===== config.mk =====
export PLATFORM = ihp-sg13g2
export DESIGN_NAME = stream_demuxf8_1to2
export DESIGN_NICKNAME = d
export VERILOG_FILES = /design/src/rtl/stream_demuxf8_1to2.sv
export SDC_FILE = /design/constraint.sdc
export NUM_CORES = 1
export LEC_CHECK = 0
export BUFFER_PORTS_ARGS = -buffer_cell sg13g2_buf_2
export CAP_MARGIN = 20
export CORE_AREA = 20 20 139 130
export DETAILED_ROUTE_END_ITERATION = 6
export DIE_AREA = 0 0 159 150
export GPL_TIMING_DRIVEN = 0
export HOLD_SLACK_MARGIN = 0.15
export SLEW_MARGIN = 20
export SYNTH_ARGS = -nofsm -noshare
export SYNTH_HDL_FRONTEND = slang
export SYNTH_SLANG_ARGS = --single-unit

===== constraint.sdc =====
create_clock -name C -period 1.25 [get_ports C]
set_input_delay 0.375 -clock C [delete_from_list [all_inputs] [get_ports C]]
set_output_delay 0.375 -clock C [all_outputs]
set_load 0.02 [all_outputs]

===== src/rtl/stream_demuxf8_1to2.sv =====
// ---------------------------------------------------------------------------
// stream_demuxf8_1to2
//
// Registered 1-to-2 valid/ready stream demultiplexer. Each input beat is
// steered to channel 0 or channel 1 by S. Each channel has its own one-entry
// holding register, so a stalled consumer only blocks beats aimed at that
// channel. Per-channel delivered-beat counters are provided for debug.
//
// Ports:
//   C                  clock, rising edge
//   RST_N              synchronous active-low reset
//   I, S, I_VALID      input beat, route select, beat present
//   I_READY            input beat accepted this cycle (combinational)
//   O0/O1              channel data (registered)
//   O0_VALID/O1_VALID  channel holds a beat
//   O0_READY/O1_READY  downstream consumer accepts
//   CLR_CNT            synchronous clear of both counters
//   CNT0/CNT1          beats delivered on channel 0 / 1 (wrapping)
// ---------------------------------------------------------------------------
module stream_demuxf8_1to2 #(
  parameter int WIDTH     = 8,
  parameter int CNT_WIDTH = 16
) (
  input  logic                 C,
  input  logic                 RST_N,
  input  logic [WIDTH-1:0]     I,
  input  logic                 S,
  input  logic                 I_VALID,
  output logic                 I_READY,
  output logic [WIDTH-1:0]     O0,
  output logic [WIDTH-1:0]     O1,
  output logic                 O0_VALID,
  output logic                 O1_VALID,
  input  logic                 O0_READY,
  input  logic                 O1_READY,
  input  logic                 CLR_CNT,
  output logic [CNT_WIDTH-1:0] CNT0,
  output logic [CNT_WIDTH-1:0] CNT1
);

  localparam logic [CNT_WIDTH-1:0] CNT_ONE = CNT_WIDTH'(1);

  // Counter step with natural wrap from all-ones back to zero.
  function automatic logic [CNT_WIDTH-1:0] cnt_step(input logic [CNT_WIDTH-1:0] cnt);
    return cnt + CNT_ONE;
  endfunction

  logic [WIDTH-1:0]     data0_p1, data1_p1;
  logic                 vld0_p1, vld1_p1;
  logic [CNT_WIDTH-1:0] cnt0_p1, cnt1_p1;

  logic acc_p0, acc0_p0, acc1_p0;
  logic take0_p1, take1_p1;

  // ---- Stage p0: input acceptance ----
  // Readiness looks only at the channel the current beat is aimed at, so a
  // stall on the other channel never back-pressures this beat.
  always_comb begin
    I_READY = RST_N & (S ? (~vld1_p1 | O1_READY) : (~vld0_p1 | O0_READY));
  end

  assign acc_p0   = I_VALID & I_READY;
  assign acc0_p0  = acc_p0 & ~S;
  assign acc1_p0  = acc_p0 &  S;
  assign take0_p1 = vld0_p1 & O0_READY;
  assign take1_p1 = vld1_p1 & O1_READY;

  // ---- Stage p1: per-channel holding registers and counters ----
  always_ff @(posedge C) begin
    if (!RST_N) begin
      vld0_p1  <= 1'b0;
      vld1_p1  <= 1'b0;
      data0_p1 <= '0;
      data1_p1 <= '0;
      cnt0_p1  <= '0;
      cnt1_p1  <= '0;
    end else begin
      // A load keeps the channel full; otherwise a taken beat empties it.
      vld0_p1 <= acc0_p0 | (vld0_p1 & ~O0_READY);
      vld1_p1 <= acc1_p0 | (vld1_p1 & ~O1_READY);
      // Data only changes on a load; an empty channel keeps its last value.
      if (acc0_p0) data0_p1 <= I;
      if (acc1_p0) data1_p1 <= I;
      // Clear takes priority over a same-cycle delivery.
      if (CLR_CNT) begin
        cnt0_p1 <= '0;
        cnt1_p1 <= '0;
      end else begin
        if (take0_p1) cnt0_p1 <= cnt_step(cnt0_p1);
        if (take1_p1) cnt1_p1 <= cnt_step(cnt1_p1);
      end
    end
  end

  assign O0       = data0_p1;
  assign O1       = data1_p1;
  assign O0_VALID = vld0_p1;
  assign O1_VALID = vld1_p1;
  assign CNT0     = cnt0_p1;
  assign CNT1     = cnt1_p1;

endmodule


==> impl_metrics.tcl, run 1 <==
set metrics [dict create \
    outcome "finished, final reports clean" \
    insertion_delay_ns 0.23 \
    slew_headroom_pct 90.0 \
    period_needed_ns 1.19 \
    reg2reg_from "CNT1[1]" \
    rows 28 \
    regArea_um2 2450 \
    vdd.ir_drop.worst_mv 5.45 \
    drtAntennaViolNets 0 \
    netlist_area_um2 4360 \
    grt_pass1_vias 2012 \
    fin_util_pct 44.7 \
    p_leak_nw 452 \
    vias_per_cell 4.94 \
    mostFrequentLayoutCells "71 x buf_2, 50 x tiehi, 48 x dfrbpq_1, 27 x nor2_1" \
    hold_viol 0 \
    nets 385 \
    clockBufferDepth 2 \
    via_count 1846 \
    wl_metal2_um 4290 \
    cp_max_fo 6 \
    synth-seq-area-share_pct 56.1 \
    nFillCells 787 \
    cts_made_buffers 9 \
    antenna_found_initial 0 \
    start_util_pct 34.8 \
    max_freq_ghz 0.839 \
    critPathArrivalTime_ns 0.82 \
    synth_cells 232 \
    gr-usage-all-layers_pct 4.82 \
    grt_first_pass_wirelength_um 12800 \
    hold_start "RST_N" \
    avgSynthCellArea_um2 18.8 \
    root_buffer "buf_4" \
    required_ns 0.88 \
    grt_setup_unrepaired "true" \
    final_common_cell "buf_2" \
    syn_to_final_growth_pct 28.4 \
    finalCritPeriodShare_pct 95.4 \
    dp_hpwl_um 6380 \
    clk_pin_slew_ns 0.05 \
    holdBufCountCts 0 \
    drc_errors 0 \
    timing.max_cap.violations 0 \
    synth_area_leaders "dfrbpq_1 56%, mux2_1 7.5%, xnor2_1 4.7%" \
    overflow 0 \
    highest_layer "Metal4" \
    io_pins 66 \
    worstSetupEndpointType "output pin" \
    core_um2 12500 \
    dr.pass1.iters 4 \
    finalSetupViolations 0 \
    io_buffers 65 \
    fanout_violations 0 \
    synth_warnings 1 \
    grt_start_max_net_pins 9 \
    ys_types 23 \
    multi_input_area_um2 1770 \
    clock_skew_ns 0.00248 \
    dieWidth_um 159 \
    drt-initial-drc-count 62 \
    clkSinkCount 50 \
    num_antenna_cells 0 \
    critPathKind "reg -> out" \
    cts_max_level 3 \
    crit_path_start "O1_VALID" \
    taps 0 \
    gp_congestion 0.533 \
    detail_route.wl_per_cell_um 21.5 \
    instances_no_fill 374 \
    wl_metal4_um 37 \
    die-area_um2 23900 \
    wl_um 8050 \
    cts_tree "done" \
    synth_top_cell_by_area "dfrbpq_1" \
    post-place-cells 355 \
    synth_top_area_share_pct 56.1 \
    tightest_slew_ns 0.251 \
    hold_path.class "in -> reg" \
    die_h_um 150 \
    startpoint_type "flop" \
    final_max_slew_viol_count 0 \
    wl_metal3_um 3710 \
    power_density_nw_per_um2 529 \
    synth-seq-cells 50 \
    drive_gt1_share_pct 23.3 \
]
-- cell type report --
cell class / count / area share (%)
Buffer: 12 / 1.72
Clock buffer: 9 / 2.33
Clock inverter: 6 / 0.583
Inverter: 7 / 0.680
Multi-Input combinational cell: 161 / 31.6
Sequential cell: 50 / 43.8
Tie cell: 50 / 6.48
Timing Repair Buffer: 79 / 12.8
-- logic make-up after synthesis --
kind of cell / synth area share (%)
AOI/OAI and AO/OA: 3.12
xor gates and xnor gates: 7.98
buffers and inverters: 3.24
DFF: 56.1
muxes: 7.48
other: 0.166
and+or+nand+nor: 21.9
-- metal layers --
metal | global-route usage (%) | vias to the layer above
Metal5 | 0 | -
Metal4 | 0 | 0
Metal3 | 8.08 | 10
Metal2 | 11.7 | 780
Metal1 | - | 1056
-- critical path: stages, from the launching register on --
cell and delay (ns):
dfrbpq_2 0.21, nor2b_2 0.10, mux2_1 0.11, nor2b_1 0.06, buf_2 0.11
-- path summary, 6_finish.rpt --
kind         endpoint  slack [ns]  depth (start not counted)
max reg2reg  CNT1[15]        0.12                          6
min reg2reg  CNT0[12]        0.34                          2
min          O1_VALID        0.34                          3
max           I_READY        0.06                          4
-- cells in the mapped netlist --
master / n
mux2_1: 18
o21ai_1: 8
xnor2_1: 14
nor4_1: 6
nand2_1: 11
dfrbpq_1: 50
and4_1: 3
nor3_1: 5
a21oi_1: 7
buf_1: 8
or3_1: 6
tiehi: 1
inv_1: 7
buf_2: 5
nand2b_1: 2
and2_1: 18
xor2_1: 10
nand4_1: 10
or2_1: 1
nor4_2: 1
nand3_1: 10
nor2_1: 27
nor2b_1: 4
-- report_power, final --
group | total [mW] | internal [mW] | switching, mW
Sequential | 2.19 | 2.18 | 0.00716
Clock | 0.641 | 0.280 | 0.360
Combinational | 0.138 | 0.0622 | 0.0760
Total | 2.97 | 2.52 | 0.443
-- flip-flops by register name, indices dropped and copies added, names as in the netlist --
signal,count
O0_VALID,1
CNT1,16
O1,8
O0,8
O1_VALID,1
CNT0,16
-- through the flow --
step                      hold WS (ns)  power, mW  TNS, ns  setup slack [ns]  area [um^2]
after floorplan                  0.360       2.30        0            0.0970         4720
after global placement           0.319       2.35   -0.487           -0.0949         5310
after detailed placement         0.326       2.35    -2.84            -0.152         5370
after CTS                        0.327       2.99        0           0.00278         5570
after global routing             0.326       3.06  -0.0122           -0.0122         5600
final                            0.341       2.97        0            0.0579         5600
-- repair_timing --
action	CTS	global route
hold endpoints to repair	0	0
setup buffers	2	3
gates cloned	0	0
setup endpoints to repair	1	10
gates resized for setup	7	1
pin swaps	0	2
Power figures use the tool's default switching activity.
==> run 2: changes to the inputs <==
- CORE_AREA: 20 20 139 130 -> 20 20 155 118
- DIE_AREA: 0 0 159 150 -> 0 0 175 138
- PLACE_DENSITY_LB_ADDON: default -> 0.08
==> impl_metrics.tcl, run 2 (synthesis results as in run 1) <==
set metrics [dict create \
    outcome "finished, final reports clean" \
    gr-usage-all-layers_pct 4.82 \
    syn_to_final_growth_pct 29.5 \
    p_leak_nw 462 \
    taps 0 \
    finalCritPeriodShare_pct 99.1 \
    overflow 0 \
    timing.max_cap.violations 0 \
    vdd.ir_drop.worst_mv 5.68 \
    antenna_found_initial 0 \
    nets 390 \
    drtAntennaViolNets 0 \
    worstSetupEndpointType "output pin" \
    grt_setup_unrepaired "true" \
    reg2reg_depth 7 \
    cp_max_fo 8 \
    power_density_nw_per_um2 525 \
    dieWidth_um 175 \
    cts_tree "done" \
    via_count 1855 \
    path_cells "buf_2 > buf_1 > buf_8 > nor2b_2 > buf_8" \
    gp_congestion 0.499 \
    wl_metal3_um 3960 \
    cts_made_buffers 9 \
    hold_slack_ns 0.340 \
    wl_metal4_um 15 \
    grt_start_max_net_pins 9 \
    multi_input_area_um2 1780 \
    max_stage_delay_ns 0.12 \
    die_h_um 138 \
    dpl_cell_area_um2 5370 \
    period_needed_ns 1.24 \
    final_common_cell "buf_2" \
    wl_metal2_um 4330 \
    clk_pin_slew_ns 0.05 \
    finalSetupViolations 0 \
    rows 25 \
    clock_skew_ns 0.00464 \
    vias_per_cell 4.89 \
    drt-initial-drc-count 32 \
    io_pins 66 \
    path_depth 5 \
    hold_viol 0 \
    crit_end "I_READY" \
    critPathKind "in -> out" \
    slowest_stage "nor2b_2" \
    drive_gt1_share_pct 23.2 \
    detail_route.wl_per_cell_um 21.9 \
    setup_tns_ns 0 \
    critical_path_buf_inv_count 4 \
    grt.busiest_layer "Metal2" \
    holdBufCountCts 0 \
    fanout_violations 0 \
    final_max_slew_viol_count 0 \
    reg2reg_from "O0_VALID" \
    tightest_slew_ns 0.266 \
    grt_util_metal3_pct 8.47 \
    crit_top_cell "buf_8" \
    io_buffers 65 \
    required_ns 0.88 \
    grt_first_pass_wirelength_um 13000 \
    clockBufferDepth 2 \
    wl_um 8300 \
    insertion_delay_ns 0.23 \
    max_freq_ghz 0.808 \
    grt.metal2_usage_pct 11.1 \
    nFillCells 785 \
    hold_path.class "reg -> reg" \
    startpoint_type "input pin" \
    rr_endpoint "CNT0[12]" \
    die-area_um2 24200 \
    num_antenna_cells 0 \
    crit_path_start "RST_N" \
    rrSetupSlack_ns 0.10 \
    use_metal4_pct 0 \
    dp_hpwl_um 6520 \
    cts_max_level 3 \
    slew_headroom_pct 89.4 \
    dr.pass1.iters 4 \
    regArea_um2 2450 \
    root_buffer "buf_4" \
    crit_family "buffers and inverters" \
    core_um2 12700 \
    clkSinkCount 50 \
    start_util_pct 34.4 \
    grt_pass1_vias 2036 \
    critPathArrivalTime_ns 0.86 \
    mostFrequentLayoutCells "71 x buf_2, 50 x tiehi, 48 x dfrbpq_1, 27 x nor2_1, 23 x buf_1" \
    fin_area_um2 5650 \
    drc_errors 0 \
]
run 2: cell types whose count changed in the layout (fill, tap and decap cells not counted):
| cell | before | now |
|---|---|---|
| buf_1 | 18 | 23 |
| buf_4 | 10 | 9 |
| buf_8 | 1 | 2 |
| nor2b_1 | 2 | 1 |
| nor2b_2 | 2 | 3 |
run 2: area by class of cell:
cell class	instances	area share [%]
Sequential cell	50	43.4
Clock buffer	9	2.31
Buffer	13	1.83
Clock inverter	6	0.578
Tie cell	50	6.42
Multi-Input combinational cell	161	31.4
Timing Repair Buffer	83	13.4
Inverter	7	0.674
run 2: through the flow:
stage	instances	utilization, %	setup slack (ns)	power [mW]
2_1_floorplan	281	-	0.0970	2.30
3_3_place_gp	346	41.8	-0.119	2.35
3_5_place_dp	355	42.3	-0.170	2.35
4_1_cts	370	44.0	0.000466	3.01
5_1_grt	379	44.5	-0.0352	3.08
6_report	379	44.5	0.0117	2.97
run 2: worst min-delay path: cells and delay by family (launching register included):
family           cells  cell delay (ns)
XOR/XNOR             1             0.08
flip-flops           1             0.20
AND/OR/NAND/NOR      1             0.03
run 2: how the worst min path moves through the flow:
stage,start,end,slack [ns],depth (start not counted)
detailed placement,CNT0[12],CNT0[12],0.33,2
CTS,CNT1[12],CNT1[12],0.34,2
finish,CNT1[12],CNT1[12],0.34,2
global route,CNT0[12],CNT0[12],0.37,2
global placement,CNT1[14],CNT1[15],0.32,2
floorplan,CNT1[14],CNT1[15],0.36,2
run 2: metal layers:
metal	vias to the layer above	share of wire, %
Metal1	1064	-
Metal3	4	48
Metal4	0	0.18
Metal5	-	0
Metal2	787	52
run 2: where the power goes:
part,internal [mW],switching (mW)
Combinational,0.0662,0.0786
Clock,0.280,0.357
Sequential,2.18,0.00689
Total,2.53,0.442
run 2: what timing repair did:
| item | 4_1_cts | 5_1_grt |
|---|---|---|
| endpoints found under the hold margin | 0 | 0 |
| setup endpoints to repair | 1 | 8 |
| resized for setup | 9 | 1 |
| setup buffers | 0 | 9 |
| pin swaps | 0 | 2 |
==> run 3: changes to the inputs <==
- SETUP_SLACK_MARGIN: default -> 0.5
==> impl_metrics.tcl, run 3 (synthesis results as in run 1) <==
set metrics [dict create \
    power_density_nw_per_um2 401 \
    comb_power_share_pct 7.3 \
    startpoint_type "input pin" \
    slowest_stage "nor2b_2" \
    regArea_um2 2540 \
    die-area_um2 24200 \
    pwr-share-seq_pct 71.0 \
    io_buffers 65 \
    slew_headroom_pct 90.1 \
    gp_congestion 0.492 \
    nFillCells 643 \
    clk_pin_slew_ns 0.05 \
    crit_path_start "RST_N" \
    gr-usage-all-layers_pct 5.76 \
    dpl_cell_area_um2 5570 \
    drtAntennaViolNets 0 \
    nets 460 \
    antenna_found_initial 0 \
    fanout_violations 0 \
    timing.max_cap.violations 0 \
    cts_made_buffers 9 \
    hold_path.class "reg -> reg" \
    taps 0 \
    io_pins 66 \
    worstSetupEndpointType "output pin" \
    syn_to_final_growth_pct 76.8 \
    fin_area_um2 7710 \
    post-place-cells 355 \
    reg2reg_from "O1_VALID" \
    clock_skew_ns 0.00462 \
    period_needed_ns 1.19 \
    finalSetupViolations 0 \
    dr.pass1.iters 4 \
    clkSinkCount 50 \
    via_count 2172 \
    dieWidth_um 175 \
    grt_start_max_net_pins 9 \
    tightest_slew_ns 0.248 \
    path_cells "buf_2 > buf_8 > buf_8 > nor2b_2 > buf_8" \
    vias_per_cell 4.83 \
    cts_tree "done" \
    start_util_pct 34.4 \
    drive_gt1_share_pct 42.0 \
    core_um2 12700 \
    num_antenna_cells 0 \
    pwr-share-clk_pct 21.7 \
    p_switching_uw 487 \
    die_h_um 138 \
    p_int_mw 2.61 \
    hold_viol 0 \
    drc_errors 0 \
    insertion_delay_ns 0.24 \
    wl_um 9920 \
    rows 25 \
    root_buffer "buf_4" \
    finalCritPeriodShare_pct 94.9 \
    hold_start "CNT0[13]" \
    instances_no_fill 450 \
    final_max_slew_viol_count 0 \
    grt_first_pass_wirelength_um 15700 \
    cts_max_level 3 \
    overflow 0 \
    grt_pass1_vias 2336 \
    dp_hpwl_um 6610 \
    final_common_cell "buf_8" \
    p_leak_nw 392 \
    p_sw_share_pct 15.7 \
    max_freq_ghz 0.843 \
    critPathKind "in -> out" \
    outcome "finished, final reports clean" \
    drt-initial-drc-count 78 \
    critPathArrivalTime_ns 0.81 \
    clockBufferDepth 2 \
    detail_route.wl_per_cell_um 22.0 \
    holdBufCountCts 0 \
    setup_tns_ns 0 \
    multi_input_area_um2 1920 \
    crit_top_cell "buf_8" \
    cp_max_fo 8 \
    max_stage_delay_ns 0.11 \
    grt_setup_unrepaired "true" \
    mostFrequentLayoutCells "68 x buf_8, 63 x buf_1, 50 x dfrbpq_2, 50 x tiehi, 24 x nor2_1" \
    vdd.ir_drop.worst_mv 4.10 \
    required_ns 0.88 \
]
[run 3: what timing repair did]
action	4_1_cts	5_1_grt
gates resized for setup	144	15
pin swaps	27	20
setup endpoints to repair	101	100
setup buffers	70	9
[run 3: final timing paths]
path | to | depth (start not counted) | slack, ns
hold reg to reg | CNT0[13] | 2 | 0.34
setup reg to reg | CNT1[12] | 9 | 0.13
setup / recovery | I_READY | 5 | 0.06
hold / removal | CNT0[13] | 2 | 0.34
[run 3: per-stage QoR]
step | setup slack (ns) | hold WS, ns | total power, mW | utilization (%)
finish | 0.0641 | 0.343 | 3.10 | 60.7
global route | 0.0247 | 0.368 | 3.20 | 60.7
CTS | 0.0571 | 0.339 | 3.11 | 59.1
detailed placement | -0.161 | 0.322 | 2.37 | 43.9
global placement | -0.130 | 0.320 | 2.36 | 43.4
floorplan | 0.105 | 0.338 | 2.31 | -
[run 3: power by group through the flow]
stage,logic (mW),clock network [mW],registers (mW)
2_1_floorplan,0.0803,0,2.23
5_1_grt,0.247,0.760,2.20
6_report,0.226,0.672,2.20
4_1_cts,0.216,0.696,2.20
3_3_place_gp,0.143,0,2.22
3_5_place_dp,0.148,0,2.22
[run 3: final cells by class]
type                    count  share of cell area (%)
plain buffers              13                    2.52
tie cells                  50                    4.70
repair buffers            153                    32.1
clock buffers              10                    1.79
flip-flops and latches     50                    32.9
clock inverters             6                   0.423
inverters                   7                   0.659
multi-input cells         161                    24.9
[run 3: layer usage]
| metal | part of all wire (%) | routed length (um) | up-vias | GRT usage, % |
|---|---|---|---|---|
| Metal4 | 0.84 | 83 | 0 | 0 |
| Metal5 | 0 | 0 | - | 0 |
| Metal1 | - | - | 1212 | - |
| Metal3 | 44 | 4320 | 16 | 9.31 |
| Metal2 | 56 | 5520 | 944 | 14.3 |
[run 3: worst max-delay path: cells and delay by family]
kind / cells / cell delay [ns]
buffers and inverters: 4 / 0.32
AND/OR/NAND/NOR: 1 / 0.11
